==> config.mk <==
export PLATFORM = asap7
export DESIGN_NAME = sprite_motion_ctrl_flat
export DESIGN_NICKNAME = d
export VERILOG_FILES = /design/src/rtl/sprite_motion_ctrl_if.sv /design/src/rtl/sprite_motion_ctrl.sv /design/src/flat_wrapper.sv
export SDC_FILE = /design/constraint.sdc
export NUM_CORES = 1
export LEC_CHECK = 0
export BUFFER_PORTS_ARGS = -buffer_cell BUFx2_ASAP7_75t_R
export CAP_MARGIN = 20
export CORE_ASPECT_RATIO = 0.75
export CORE_MARGIN = 2.5
export CORE_UTILIZATION = 25
export CORNER = TC
export DETAILED_ROUTE_END_ITERATION = 10
export PLACE_DENSITY_LB_ADDON = 0.1
export SETUP_SLACK_MARGIN = 5.0
export SKIP_CTS_REPAIR_TIMING = 1
export SYNTH_ARGS = -nofsm -noshare
export SYNTH_HDL_FRONTEND = slang
export SYNTH_SLANG_ARGS = --single-unit
==> constraint.sdc <==
# times in ps, capacitances in fF
create_clock -name Clk -period 770 [get_ports Clk]
set_clock_uncertainty 5 [all_clocks]
set_input_delay 154 -clock Clk [delete_from_list [all_inputs] [get_ports Clk]]
set_output_delay 154 -clock Clk [all_outputs]
set_load 3 [all_outputs]
==> src/rtl/sprite_motion_ctrl_if.sv <==
// Candidate-position handshake between the sprite controller and the external maze/collision checker.
interface sprite_motion_ctrl_if #(
  parameter int unsigned COORD_W = 10
);
  logic               cand_valid;
  logic [COORD_W-1:0] cand_x;
  logic [COORD_W-1:0] cand_y;
  logic               cand_ack;
  logic               cand_ok;

  modport master (output cand_valid, cand_x, cand_y, input cand_ack, cand_ok);
  modport slave  (input cand_valid, cand_x, cand_y, output cand_ack, cand_ok);
endinterface

==> src/rtl/sprite_motion_ctrl.sv <==
// Per-frame sprite mover: decodes HID keycodes on each VGA frame tick, clamps the step to the
// screen, and gets every move approved by an external checker with diagonal -> X -> Y fallback.
module sprite_motion_ctrl #(
  parameter int unsigned NUM_KEYS    = 2,
  parameter int unsigned COORD_W     = 10,
  parameter int          X_MIN       = 0,
  parameter int          X_MAX       = 639,
  parameter int          Y_MIN       = 0,
  parameter int          Y_MAX       = 479,
  parameter int          X_START     = 320,
  parameter int          Y_START     = 240,
  parameter int          SIZE        = 4,
  parameter int          STEP        = 1,
  parameter logic [7:0]  K_UP        = 8'h1A,
  parameter logic [7:0]  K_LEFT      = 8'h04,
  parameter logic [7:0]  K_DOWN      = 8'h16,
  parameter logic [7:0]  K_RIGHT     = 8'h07,
  parameter logic [7:0]  K_HOME      = 8'h15,
  parameter int unsigned ACK_TIMEOUT = 255
) (
  input  logic                  Clk,
  input  logic                  Reset_n,
  input  logic                  frame_vs,
  input  logic [8*NUM_KEYS-1:0] keycode,
  sprite_motion_ctrl_if.master  cand,
  output logic [COORD_W-1:0]    pos_x,
  output logic [COORD_W-1:0]    pos_y,
  output logic [COORD_W-1:0]    pos_s,
  output logic [15:0]           frame_cnt,
  output logic                  overrun
);
  localparam int          X_LO  = X_MIN + SIZE;
  localparam int          X_HI  = X_MAX - SIZE;
  localparam int          Y_LO  = Y_MIN + SIZE;
  localparam int          Y_HI  = Y_MAX - SIZE;
  localparam int unsigned TMO_W = $clog2(ACK_TIMEOUT + 1);
  localparam logic [TMO_W-1:0] TMO_LAST = TMO_W'(ACK_TIMEOUT - 1);

  typedef logic signed [COORD_W:0] sc_t;
  typedef enum logic [1:0] {IDLE, EVAL, REQ, COMMIT} state_t;
  typedef enum logic [1:0] {ATT_FULL, ATT_X_ONLY, ATT_Y_ONLY} attempt_t;

  function automatic logic [COORD_W-1:0] step_clamp(input logic [COORD_W-1:0] p,
                                                    input logic dec, input logic inc,
                                                    input sc_t lo, input sc_t hi);
    sc_t v;
    v = sc_t'({1'b0, p});
    if (inc && !dec)      v = v + sc_t'(STEP);
    else if (dec && !inc) v = v - sc_t'(STEP);
    if (v < lo)      v = lo;
    else if (v > hi) v = hi;
    return v[COORD_W-1:0];
  endfunction

  state_t             state_q, state_d;
  attempt_t           attempt_q, attempt_d;
  logic [2:0]         vs_q;
  logic               tick_q;
  logic               both_q, both_d;
  logic               cand_valid_q, cand_valid_d;
  logic [COORD_W-1:0] cand_x_q, cand_x_d, cand_y_q, cand_y_d, ty_q, ty_d;
  logic [COORD_W-1:0] pos_x_q, pos_x_d, pos_y_q, pos_y_d;
  logic [TMO_W-1:0]   tmo_q, tmo_d;
  logic               up_q, up_d, dn_q, dn_d, lf_q, lf_d, rt_q, rt_d;
  logic [15:0]        frame_cnt_q, frame_cnt_d;
  logic               overrun_q, overrun_d;
  logic               k_up, k_dn, k_lf, k_rt, k_home;
  logic [COORD_W-1:0] ex, ey;

  always_comb begin
    k_up = 1'b0; k_dn = 1'b0; k_lf = 1'b0; k_rt = 1'b0; k_home = 1'b0;
    for (int unsigned i = 0; i < NUM_KEYS; i++) begin
      if (keycode[8*i +: 8] == K_UP)    k_up   = 1'b1;
      if (keycode[8*i +: 8] == K_DOWN)  k_dn   = 1'b1;
      if (keycode[8*i +: 8] == K_LEFT)  k_lf   = 1'b1;
      if (keycode[8*i +: 8] == K_RIGHT) k_rt   = 1'b1;
      if (keycode[8*i +: 8] == K_HOME)  k_home = 1'b1;
    end
  end

  assign ex = step_clamp(pos_x_q, lf_q, rt_q, sc_t'(X_LO), sc_t'(X_HI));
  assign ey = step_clamp(pos_y_q, up_q, dn_q, sc_t'(Y_LO), sc_t'(Y_HI));

  always_ff @(posedge Clk or negedge Reset_n) begin
    if (!Reset_n) begin
      vs_q   <= '0;
      tick_q <= 1'b0;
    end else begin
      vs_q   <= {vs_q[1:0], frame_vs};
      tick_q <= vs_q[1] & ~vs_q[2];
    end
  end

  always_comb begin
    state_d      = state_q;
    attempt_d    = attempt_q;
    both_d       = both_q;
    cand_valid_d = cand_valid_q;
    cand_x_d     = cand_x_q;
    cand_y_d     = cand_y_q;
    ty_d         = ty_q;
    tmo_d        = tmo_q;
    pos_x_d      = pos_x_q;
    pos_y_d      = pos_y_q;
    up_d = up_q; dn_d = dn_q; lf_d = lf_q; rt_d = rt_q;
    frame_cnt_d  = frame_cnt_q + {15'd0, tick_q};
    overrun_d    = overrun_q | (tick_q & (state_q != IDLE));
    case (state_q)
      IDLE: if (tick_q) begin
        up_d = k_up; dn_d = k_dn; lf_d = k_lf; rt_d = k_rt;
        if (k_home) begin
          cand_x_d = COORD_W'(X_START);
          cand_y_d = COORD_W'(Y_START);
          state_d  = COMMIT;
        end else begin
          state_d  = EVAL;
        end
      end
      // Axis "moves" are judged after clamping, so a blocked axis makes the move single-axis.
      EVAL: begin
        if (ex == pos_x_q && ey == pos_y_q) begin
          state_d = IDLE;
        end else begin
          cand_x_d     = ex;
          cand_y_d     = ey;
          ty_d         = ey;
          both_d       = (ex != pos_x_q) && (ey != pos_y_q);
          attempt_d    = ATT_FULL;
          tmo_d        = '0;
          cand_valid_d = 1'b1;
          state_d      = REQ;
        end
      end
      REQ: begin
        if (!cand_valid_q) begin
          cand_valid_d = 1'b1;
        end else if (cand.cand_ack && cand.cand_ok) begin
          cand_valid_d = 1'b0;
          state_d      = COMMIT;
        end else if (cand.cand_ack || tmo_q == TMO_LAST) begin
          cand_valid_d = 1'b0;
          tmo_d        = '0;
          if (attempt_q == ATT_FULL && both_q) begin
            attempt_d = ATT_X_ONLY;
            cand_y_d  = pos_y_q;
          end else if (attempt_q == ATT_X_ONLY) begin
            attempt_d = ATT_Y_ONLY;
            cand_x_d  = pos_x_q;
            cand_y_d  = ty_q;
          end else begin
            state_d   = IDLE;
          end
        end else begin
          tmo_d = tmo_q + TMO_W'(1);
        end
      end
      COMMIT: begin
        pos_x_d = cand_x_q;
        pos_y_d = cand_y_q;
        state_d = IDLE;
      end
      default: state_d = IDLE;
    endcase
  end

  always_ff @(posedge Clk or negedge Reset_n) begin
    if (!Reset_n) begin
      state_q      <= IDLE;
      attempt_q    <= ATT_FULL;
      both_q       <= 1'b0;
      cand_valid_q <= 1'b0;
      cand_x_q     <= COORD_W'(X_START);
      cand_y_q     <= COORD_W'(Y_START);
      ty_q         <= COORD_W'(Y_START);
      tmo_q        <= '0;
      pos_x_q      <= COORD_W'(X_START);
      pos_y_q      <= COORD_W'(Y_START);
      up_q <= 1'b0; dn_q <= 1'b0; lf_q <= 1'b0; rt_q <= 1'b0;
      frame_cnt_q  <= '0;
      overrun_q    <= 1'b0;
    end else begin
      state_q      <= state_d;
      attempt_q    <= attempt_d;
      both_q       <= both_d;
      cand_valid_q <= cand_valid_d;
      cand_x_q     <= cand_x_d;
      cand_y_q     <= cand_y_d;
      ty_q         <= ty_d;
      tmo_q        <= tmo_d;
      pos_x_q      <= pos_x_d;
      pos_y_q      <= pos_y_d;
      up_q <= up_d; dn_q <= dn_d; lf_q <= lf_d; rt_q <= rt_d;
      frame_cnt_q  <= frame_cnt_d;
      overrun_q    <= overrun_d;
    end
  end

  assign cand.cand_valid = cand_valid_q;
  assign cand.cand_x     = cand_x_q;
  assign cand.cand_y     = cand_y_q;
  assign pos_x           = pos_x_q;
  assign pos_y           = pos_y_q;
  assign pos_s           = COORD_W'(SIZE);
  assign frame_cnt       = frame_cnt_q;
  assign overrun         = overrun_q;
endmodule

==> src/flat_wrapper.sv <==
// flat-port wrapper written by rule: the top's interface ports become plain ports
module sprite_motion_ctrl_flat 
#(
  parameter int unsigned NUM_KEYS    = 2,
  parameter int unsigned COORD_W     = 10,
  parameter int          X_MIN       = 0,
  parameter int          X_MAX       = 639,
  parameter int          Y_MIN       = 0,
  parameter int          Y_MAX       = 479,
  parameter int          X_START     = 320,
  parameter int          Y_START     = 240,
  parameter int          SIZE        = 4,
  parameter int          STEP        = 1,
  parameter logic [7:0]  K_UP        = 8'h1A,
  parameter logic [7:0]  K_LEFT      = 8'h04,
  parameter logic [7:0]  K_DOWN      = 8'h16,
  parameter logic [7:0]  K_RIGHT     = 8'h07,
  parameter logic [7:0]  K_HOME      = 8'h15,
  parameter int unsigned ACK_TIMEOUT = 255
)
  (Clk, Reset_n, frame_vs, keycode, pos_x, pos_y, pos_s, frame_cnt, overrun, cand_cand_valid, cand_cand_x, cand_cand_y, cand_cand_ack, cand_cand_ok);
  sprite_motion_ctrl_if #(.COORD_W(COORD_W)) cand_i ();
  input  logic Clk;
  input  logic Reset_n;
  input  logic frame_vs;
  input  logic [8*NUM_KEYS-1:0] keycode;
  output logic [COORD_W-1:0] pos_x;
  output logic [COORD_W-1:0] pos_y;
  output logic [COORD_W-1:0] pos_s;
  output logic [15:0] frame_cnt;
  output logic overrun;
  output wire logic [$bits(cand_i.cand_valid)-1:0] cand_cand_valid;
  output wire logic [$bits(cand_i.cand_x)-1:0] cand_cand_x;
  output wire logic [$bits(cand_i.cand_y)-1:0] cand_cand_y;
  input wire logic [$bits(cand_i.cand_ack)-1:0] cand_cand_ack;
  input wire logic [$bits(cand_i.cand_ok)-1:0] cand_cand_ok;
  assign cand_cand_valid = cand_i.cand_valid;
  assign cand_cand_x = cand_i.cand_x;
  assign cand_cand_y = cand_i.cand_y;
  assign cand_i.cand_ack = cand_cand_ack;
  assign cand_i.cand_ok = cand_cand_ok;
  sprite_motion_ctrl #(.NUM_KEYS(NUM_KEYS), .COORD_W(COORD_W), .X_MIN(X_MIN), .X_MAX(X_MAX), .Y_MIN(Y_MIN), .Y_MAX(Y_MAX), .X_START(X_START), .Y_START(Y_START), .SIZE(SIZE), .STEP(STEP), .K_UP(K_UP), .K_LEFT(K_LEFT), .K_DOWN(K_DOWN), .K_RIGHT(K_RIGHT), .K_HOME(K_HOME), .ACK_TIMEOUT(ACK_TIMEOUT)) u_core (.Clk(Clk), .Reset_n(Reset_n), .frame_vs(frame_vs), .keycode(keycode), .cand(cand_i), .pos_x(pos_x), .pos_y(pos_y), .pos_s(pos_s), .frame_cnt(frame_cnt), .overrun(overrun));
endmodule
==> results.ini, run 1 <==
[drt]
wl_per_cell_um = 2.593
drc = 0
vias_per_cell = 7.241
vias = 6980
drt_iter0_markers = 154
routed_wl_um = 2500
ant_nets = 0
dr.pass1.iters = 4

[critical_path]
worstSetupPathType = reg -> reg
cpPeakStageDelay_ps = 93
end_kind = register
reg2reg_slack_ps = 83
slowest_stage = DFFASRHQNx1
cp.arrival_ps = 719
r2r_start = u_core.pos_y[1]
crit_required_ps = 801
critPathTopFamily = compound AO/OA/AOI/OAI gates
path_cells = OR5x1 > NOR2x1 > AO32x1 > XNOR2x2 > OR5x1 > OA21x2 > AND2x2 > AO222x2 > OR4x1 > OA21x2 > BUFx3 > OA22x2 > OAI22x1
cp_num_buf_inv = 1
reg2reg_to = u_core.tmo_q[5]
startpoint_type = register
r2r_cells = 13
crit_fanout = 41

[timing]
grt_setup_unrepaired = false
report.final.slew_viol_count = 0
final-hold-violation-count = 0
fin_setup_tns_ps = 0
setup_viol = 0
worst_slew_pin_slew_ps = 165.7
period_share_pct = 89.27
fmax_mhz = 1455
min_period_ps = 687.4
relSlewSlack_pct = 48.21

[synthesis]
synthCells = 695
async_flop_share_pct = 100.0
synthFlopType = DFFASRHQNx1
yosysWarnings = 1
syn-cell-area_um2 = 90.63
synth_cell_types = 43
ys_ff_latch = 88
ys_seq_area_share_pct = 36.81
syn_area_per_cell_um2 = 0.1304

[min_path]
hold_depth = 1
hp-class = reg -> reg
hold_end = u_core.vs_q[1]
hp-start = u_core.vs_q[0]

[clock_tree]
cts_sinks = 88
cts_root_buf = BUFx8
cts_buffers = 9
clock_latency_ps = 58
clk_pin_slew_ps = 20
cts_tree = done
cts.path.max_buffers = 2
htree_num_levels = 3

[status]
outcome = complete, no violations

[floorplan]
start_util_pct = 25.52
die_h_um = 21.49
core_area_um2 = 355.2
die_area_um2 = 579.9
rows = 60
die_x_um = 26.99
io_pins = 89

[finish]
syn_to_final_growth_pct = 13.82
nets = 860
fillers = 1737
layout-drive-gt1-share_pct = 34.12
mostFrequentLayoutCells = INVx1, TIEHIx1, DFFASRHQNx1
final_common_cell = INVx1
instances_no_fill = 964
antenna_cells = 0

[grt]
use_m2_pct = 13.05
grtUsageTotal_pct = 5.139
top_usage_layer = M2
use_m3_pct = 8.574
grt_pass1_wl_um = 3699
use_m4_pct = 2.620
grt_max_degree = 42
grt_pass1_vias = 6097
grt-ovfl-total = 0

[power_and_ir_drop]
p_switching_uw = 408.1
power.internal_uw = 473.6
peakVddDrop_v = 0.002207
powerDensity_nw_per_um2 = 8549
p_sw_share_pct = 46.28
p_seq_share_pct = 30.3
pwr-share-clk_pct = 11.7
p_leak_uw = 0.07476
share_comb_of_total_power_pct = 58.0

[place]
io_buffers = 78
finalWeightedCongestion = 0.5557
place_hpwl_um = 1883
placed_cells = 948

[run]
maxCapViolCount = 0

area by class of cell:
class / count / area [um2] / area share (%)
Multi-Input combinational cell: 455 / 48.65 / 47.17
Clock inverter: 7 / 0.8894 / 0.8622
Sequential cell: 88 / 33.36 / 32.34
Inverter: 100 / 4.403 / 4.269
Tie cell: 98 / 4.287 / 4.155
Tap cell: 120 / 3.499 / 3.392
Clock buffer: 9 / 1.575 / 1.527
Timing Repair Buffer: 87 / 6.488 / 6.290
logic make-up (layout without fill, tap and decap cells):
kind of cell	count (synthesis)	in the layout	share of synthesized area, %
AND/OR/NAND/NOR	220	220	22.65
buffers and inverters	150	203	9.411
other	2	98	0.09653
XOR/XNOR	30	30	5.309
AO/OA/AOI/OAI	205	205	25.72
flip-flops	88	88	36.81
Yosys cell counts (5+ instances only):
| master | n | share of area (%) |
|---|---|---|
| AND2x2 | 28 | 2.7 |
| AND3x1 | 16 | 1.5 |
| AND4x1 | 10 | 1.1 |
| AO21x1 | 35 | 3.4 |
| AOI21x1 | 24 | 3.1 |
| BUFx2 | 39 | 3.1 |
| BUFx3 | 5 | 0.48 |
| BUFx6f | 5 | 0.80 |
| DFFASRHQNx1 | 88 | 37 |
| INVx1 | 98 | 4.7 |
| NAND2x1 | 60 | 5.8 |
| NOR2x1 | 22 | 2.1 |
| NOR3x1 | 5 | 0.88 |
| OA211x2 | 30 | 3.9 |
| OA21x2 | 60 | 6.8 |
| OA22x2 | 10 | 1.6 |
| OAI21x1 | 17 | 2.2 |
| OAI22x1 | 5 | 0.80 |
| OR2x2 | 14 | 1.4 |
| OR3x1 | 33 | 3.2 |
| OR4x1 | 16 | 1.8 |
| OR5x1 | 10 | 1.3 |
| XNOR2x2 | 28 | 5.0 |
state kept, by name, indices dropped and copies added (netlist names), 2 cells and up:
| signal | cells |
|---|---|
| u_core.attempt_q | 2 |
| u_core.ty_q | 9 |
| u_core.frame_cnt | 16 |
| u_core.pos_y | 10 |
| u_core.vs_q | 3 |
| u_core.cand.cand_x | 10 |
| u_core.state_q | 2 |
| u_core.tmo_q | 8 |
| u_core.cand.cand_y | 10 |
| u_core.pos_x | 10 |
how the worst max path moves through the flow:
| stage | end | depth (start not counted) | from |
|---|---|---|---|
| after global placement | u_core.tmo_q[2] | 13 | u_core.pos_y[1] |
| after CTS | u_core.tmo_q[5] | 13 | u_core.pos_y[2] |
| after detailed placement | u_core.tmo_q[2] | 13 | u_core.pos_y[1] |
| final | u_core.tmo_q[5] | 13 | u_core.pos_y[1] |
| after global routing | u_core.tmo_q[5] | 13 | u_core.pos_y[1] |
| after floorplan | u_core.cand.cand_x[6] | 14 | u_core.pos_y[3] |
worst register-to-register path: stages, from the launching register on:
cell	delay (ps)
DFFASRHQNx1	93
OR5x1	67
NOR2x1	27
AO32x1	34
XNOR2x2	47
OR5x1	57
OA21x2	39
AND2x2	26
AO222x2	38
OR4x1	46
OA21x2	82
BUFx3	57
OA22x2	37
OAI22x1	12
power groups by stage:
stage / registers [uW] / logic [uW] / clock network, uW
floorplan: 233 / 462 / 0
global placement: 272 / 519 / 0
detailed placement: 271 / 514 / 0
CTS: 268 / 516 / 106
global route: 274 / 539 / 110
finish: 268 / 511 / 103
per-stage QoR:
stage	power, uW	instance area (um2)	setup slack [ps]	util (%)	hold WS [ps]
after floorplan	695.4	94.83	188.5	-	41.63
after global placement	791.2	100.7	90.11	28.35	41.76
after detailed placement	785.2	100.7	87.80	28.35	42.34
after CTS	890.1	103.2	86.73	29.04	41.73
after global routing	923.2	103.2	65.28	29.04	43.18
final	881.8	103.2	82.63	29.04	41.19
per-layer routing:
metal  vias up  wire length [um]  part of all wire, %
M2        3991              1156                   46
M7           -                 0                    0
M1        2568                 -                    -
M5           0                61                  2.4
M3         361              1036                   41
M6           0                 0                    0
M4          60               246                  9.8
Note: power is estimated with default switching activity, not from simulation.
==> run 2: changes to the inputs <==
--- a/config.mk
+++ b/config.mk
@@ -5,7 +5,7 @@
 export SDC_FILE = /design/constraint.sdc
 export NUM_CORES = 1
 export LEC_CHECK = 0
-export BUFFER_PORTS_ARGS = -buffer_cell BUFx2_ASAP7_75t_R
+export BUFFER_PORTS_ARGS = -buffer_cell BUFx4_ASAP7_75t_R
 export CAP_MARGIN = 20
 export CORE_ASPECT_RATIO = 0.75
 export CORE_MARGIN = 2.5
==> constraint.sdc (replaced) <==
# times in ps, capacitances in fF
create_clock -name Clk -period 795 [get_ports Clk]
set_clock_uncertainty 5 [all_clocks]
set_input_delay 159 -clock Clk [delete_from_list [all_inputs] [get_ports Clk]]
set_output_delay 159 -clock Clk [all_outputs]
set_load 3 [all_outputs]
==> run 2 against run 1 <==
Compared with the run above:
- sequential power decreased by 3%
- global-route usage increased by 0.078 points
- design area increased by 1.8%
- maximum frequency increased by 0.30%
- critical endpoint is now u_core.cand.cand_y[9]
- register-to-register slack improved by 27 ps
- count of clock-buffer cells in the layout increased by 2
- non-clock buffer count decreased by 4
- largest cell class unchanged
- via count decreased by 0.52%
- setup slack improved by 27 ps
- routed wire length increased by 1.4%
- largest power group unchanged
- first-iteration DRC count increased by 22%
==> results.ini, run 2 (synthesized netlist as in run 1, its figures left out) <==
[grt]
grt-ovfl-total = 0
grtUsageTotal_pct = 5.217
grt_pass1_vias = 6039
grt_max_degree = 56
grt_pass1_wl_um = 3751

[timing]
final-hold-violation-count = 0
fmax_mhz = 1459
setup_ws_ps = 109.7
relSlewSlack_pct = 36.25
report.final.slew_viol_count = 0
worst_slew_pin_slew_ps = 204.0
fin_setup_tns_ps = 0
min_period_ps = 685.3
period_share_pct = 86.21
grt_setup_unrepaired = false
setup_viol = 0

[finish]
syn_to_final_growth_pct = 15.89
final_common_cell = INVx1
layout-drive-gt1-share_pct = 33.81
largest_reg_flops = 16
antenna_cells = 0
mostFrequentLayoutCells = INVx1, TIEHIx1, DFFASRHQNx1
fillers = 1728
nets = 856
design_area_um2 = 105.0

[min_path]
hp-class = reg -> reg
hp-start = u_core.vs_q[0]
hold_end = u_core.vs_q[1]
hold_depth = 1

[floorplan]
io_pins = 89
rows = 60
die_x_um = 26.99
core_area_um2 = 355.2
start_util_pct = 25.52
die_area_um2 = 579.9
die_h_um = 21.49

[power_and_ir_drop]
powerDensity_nw_per_um2 = 8382
p_leak_uw = 0.07930
peakVddDrop_v = 0.002573

[drt]
drc = 0
dr.pass1.iters = 3
drt_iter0_markers = 188
vias_per_cell = 7.233
routed_wl_um = 2534
ant_nets = 0
wl_per_cell_um = 2.640
vias = 6944

[place]
dp_slack_ps = 113.9
io_buffers = 78
place_hpwl_um = 1882
finalWeightedCongestion = 0.5521
place_area_um2 = 102.6

[run]
maxCapViolCount = 0

[critical_path]
slowest_stage = DFFASRHQNx1
crit_fanout = 35
path_cells = OR5x1 > NOR2x1 > AO32x1 > XNOR2x2 > OR5x1 > OA21x2 > AND2x2 > AO222x2 > OR4x1 > OA21x2 > OAI21x1 > AO21x1
reg2reg_slack_ps = 110
worstSetupPathType = reg -> reg
critPathTopFamily = compound AO/OA/AOI/OAI gates
end_kind = register
path_depth = 12
cp.arrival_ps = 721
cpPeakStageDelay_ps = 92
crit_required_ps = 830
r2r_start = u_core.pos_y[2]
r2r_cells = 12
reg2reg_to = u_core.cand.cand_y[9]
startpoint_type = register
cp_num_buf_inv = 0

[clock_tree]
htree_num_levels = 3
clock_latency_ps = 59
cts.path.max_buffers = 2
cts_root_buf = BUFx8
clk_pin_slew_ps = 19
cts_buffers = 9
cts_sinks = 88
cts_tree = done

[status]
outcome = complete, no violations

run 2: changes by cell type in the layout (fill, tap and decap cells not counted), sizes merged:
| cell | previous run | this run |
|---|---|---|
| INV | 106 | 105 |
| CKINVDC | 1 | 0 |
| BUF | 96 | 94 |
run 2: area by class of cell:
cell class	count	area [um2]	share of cell area, %
multi-input combinational	455	48.65	46.32
tap	120	3.499	3.331
tie	98	4.287	4.081
timing repair buffer	83	8.398	7.996
sequential	88	33.36	31.76
clock inverter	5	0.4520	0.4303
inverter	100	4.403	4.192
clock buffer	11	1.983	1.888
run 2: routing by layer:
metal | GRT usage [%] | up-vias | wire [um]
M7 | 0 | - | 0
M6 | 0 | 0 | 0
M5 | 0.8223 | 0 | 53
M4 | 2.909 | 58 | 255
M3 | 8.610 | 339 | 1051
M2 | 13.37 | 3987 | 1173
M1 | - | 2560 | -
run 2: how the worst max path moves through the flow:
stage                     from                     to  slack (ps)
4_1_cts        u_core.pos_y[2]        u_core.tmo_q[5]         114
2_1_floorplan  u_core.pos_y[3]  u_core.cand.cand_x[6]         213
3_5_place_dp   u_core.pos_y[2]        u_core.tmo_q[2]         114
5_1_grt        u_core.pos_y[1]  u_core.cand.cand_y[9]          90
3_3_place_gp   u_core.pos_y[2]        u_core.tmo_q[2]         121
6_report       u_core.pos_y[2]  u_core.cand.cand_y[9]         110
run 2: where the power goes:
part,internal (uW),leakage (uW),switching [uW]
Sequential,185,0.0152,74.6
Clock,52.3,0.00330,53.1
Combinational,251,0.0608,265
run 2: worst reg2reg max path, stage by stage, from the launching register on:
cell and delay, ps:
DFFASRHQNx1 92, OR5x1 67, NOR2x1 26, AO32x1 34, XNOR2x2 46, OR5x1 55, OA21x2 39, AND2x2 26
AO222x2 38, OR4x1 46, OA21x2 72, OAI21x1 85, AO21x1 35
run 2: per-stage QoR:
stage | util [%] | std cells | total power, uW | hold WS [ps]
3_3_place_gp | 28.89 | 944 | 786.7 | 41.73
3_5_place_dp | 28.89 | 944 | 782.7 | 42.19
6_report | 29.57 | 960 | 880.4 | 41.37
2_1_floorplan | - | 791 | 673.6 | 41.63
5_1_grt | 29.57 | 960 | 921.6 | 42.13
4_1_cts | 29.57 | 960 | 889.7 | 41.64
==> run 3: changes to the inputs <==
--- a/config.mk
+++ b/config.mk
@@ -8,7 +8,6 @@
 export BUFFER_PORTS_ARGS = -buffer_cell BUFx4_ASAP7_75t_R
 export CAP_MARGIN = 20
 export CORE_ASPECT_RATIO = 0.75
-export CORE_MARGIN = 2.5
 export CORE_UTILIZATION = 25
 export CORNER = TC
 export DETAILED_ROUTE_END_ITERATION = 10
==> run 3 against run 2 <==
Compared with the run above:
- via count fell by 1.5%
- sequential share of layout area barely moved
- die area fell by 24%
- critical path type unchanged
- largest power group unchanged
- highest routed layer unchanged
==> results.ini, run 3 (synthesized netlist as in run 1, its figures left out) <==
[status]
outcome = complete, no violations

[timing]
hold_ws_ps = 41.65
report.final.slew_viol_count = 0
setup_viol = 0
min_period_ps = 686.0
period_share_pct = 86.30
fmax_mhz = 1458
fin_setup_tns_ps = 0
worst_slew_pin_slew_ps = 152.0
grt_setup_unrepaired = false
final-hold-violation-count = 0
relSlewSlack_pct = 52.49

[grt]
use_m3_pct = 10.70
grtUsageTotal_pct = 6.479
grt-ovfl-total = 0
grt_max_degree = 48
use_m2_pct = 17.83
top_usage_layer = M2
grt_pass1_vias = 5981
use_m4_pct = 2.478
grt_pass1_wl_um = 3552

[critical_path]
critPathLaunch = u_core.pos_y[1]
end_kind = register
crit_required_ps = 830
startpoint_type = register
cp.arrival_ps = 721
r2r_start = u_core.pos_y[1]
r2r_cells = 12
worstSetupPathType = reg -> reg
crit_fanout = 37
reg2reg_slack_ps = 109
reg2reg_to = u_core.cand.cand_y[9]

[place]
io_buffers = 78
place_hpwl_um = 1750
finalWeightedCongestion = 0.5391

[floorplan]
start_util_pct = 25.52
die_area_um2 = 443.5
die_h_um = 18.49
io_pins = 89
die_x_um = 23.99
core_area_um2 = 355.2
rows = 60

[clock_tree]
cts_sinks = 88
clock_latency_ps = 59
cts_buffers = 9
cts_root_buf = BUFx8
htree_num_levels = 3
clk_pin_slew_ps = 18
cts.path.max_buffers = 2
cts_tree = done

[finish]
antenna_cells = 0
final_common_cell = INVx1
mostFrequentLayoutCells = INVx1, TIEHIx1, DFFASRHQNx1
layout-drive-gt1-share_pct = 33.89
largest_reg_flops = 16
syn_to_final_growth_pct = 15.96
nets = 857
post-route-util_pct = 29.59
fillers = 1714

[drt]
vias_per_cell = 7.116
wl_per_cell_um = 2.467
drc = 0
routed_wl_um = 2371
ant_nets = 0
dr.pass1.iters = 3
drt_iter0_markers = 147
vias = 6838

[power_and_ir_drop]
peakVddDrop_v = 0.002539
powerDensity_nw_per_um2 = 8306
total_power_uw = 872.9
p_leak_uw = 0.07939

[min_path]
hold_end = u_core.vs_q[1]
hold_depth = 1
hp-class = reg -> reg
hp-start = u_core.vs_q[0]

[run]
maxCapViolCount = 0

## run 3: worst max path at each step
stage / endpoint / slack (ps) / cells past startpoint
floorplan: u_core.cand.cand_x[6] / 213 / 14
global placement: u_core.cand.cand_y[9] / 121 / 12
detailed placement: u_core.cand.cand_y[9] / 111 / 12
CTS: u_core.cand.cand_y[9] / 113 / 12
global route: u_core.cand.cand_y[9] / 96 / 12
finish: u_core.cand.cand_y[9] / 109 / 12
## run 3: routing by layer
layer	part of all wire (%)	wire, um
M7	0	0
M6	0	0
M5	1.6	38
M4	7.2	170
M3	42	1003
M2	49	1159
## run 3: layout make-up
cell class	instances	area, um2	area share, %
Clock buffer	10	1.779	1.693
Clock inverter	6	0.5103	0.4856
Inverter	100	4.403	4.190
Multi-Input combinational cell	455	48.65	46.30
Sequential cell	88	33.36	31.74
Tap cell	120	3.499	3.330
Tie cell	98	4.287	4.079
Timing Repair Buffer	84	8.602	8.185
## run 3: stage by stage
stage,setup slack [ps],cells,instance area (um2)
global route,95.53,961,105.1
detailed placement,111.5,945,102.8
global placement,121.1,945,102.8
finish,109.0,961,105.1
CTS,113.4,961,105.1
floorplan,213.5,791,94.83
## run 3: worst max-delay path, cell delays in order (launching register included)
cell and delay (ps):
DFFASRHQNx1 93, OR5x1 64, NOR2x1 24, AO32x1 33, XNOR2x2 45, OR5x1 55
OA21x2 39, AND2x2 25, AO222x2 38, OR4x1 47, OA21x2 79, OAI21x1 78
AO21x1 34
## run 3: report_power, final
group          leakage (uW)  switching [uW]  internal (uW)  total, uW
combinational        0.0612             264            252        516
clock               0.00304            52.8           47.4        100
sequential           0.0152            72.2            185        257
total                0.0794             389            484        873
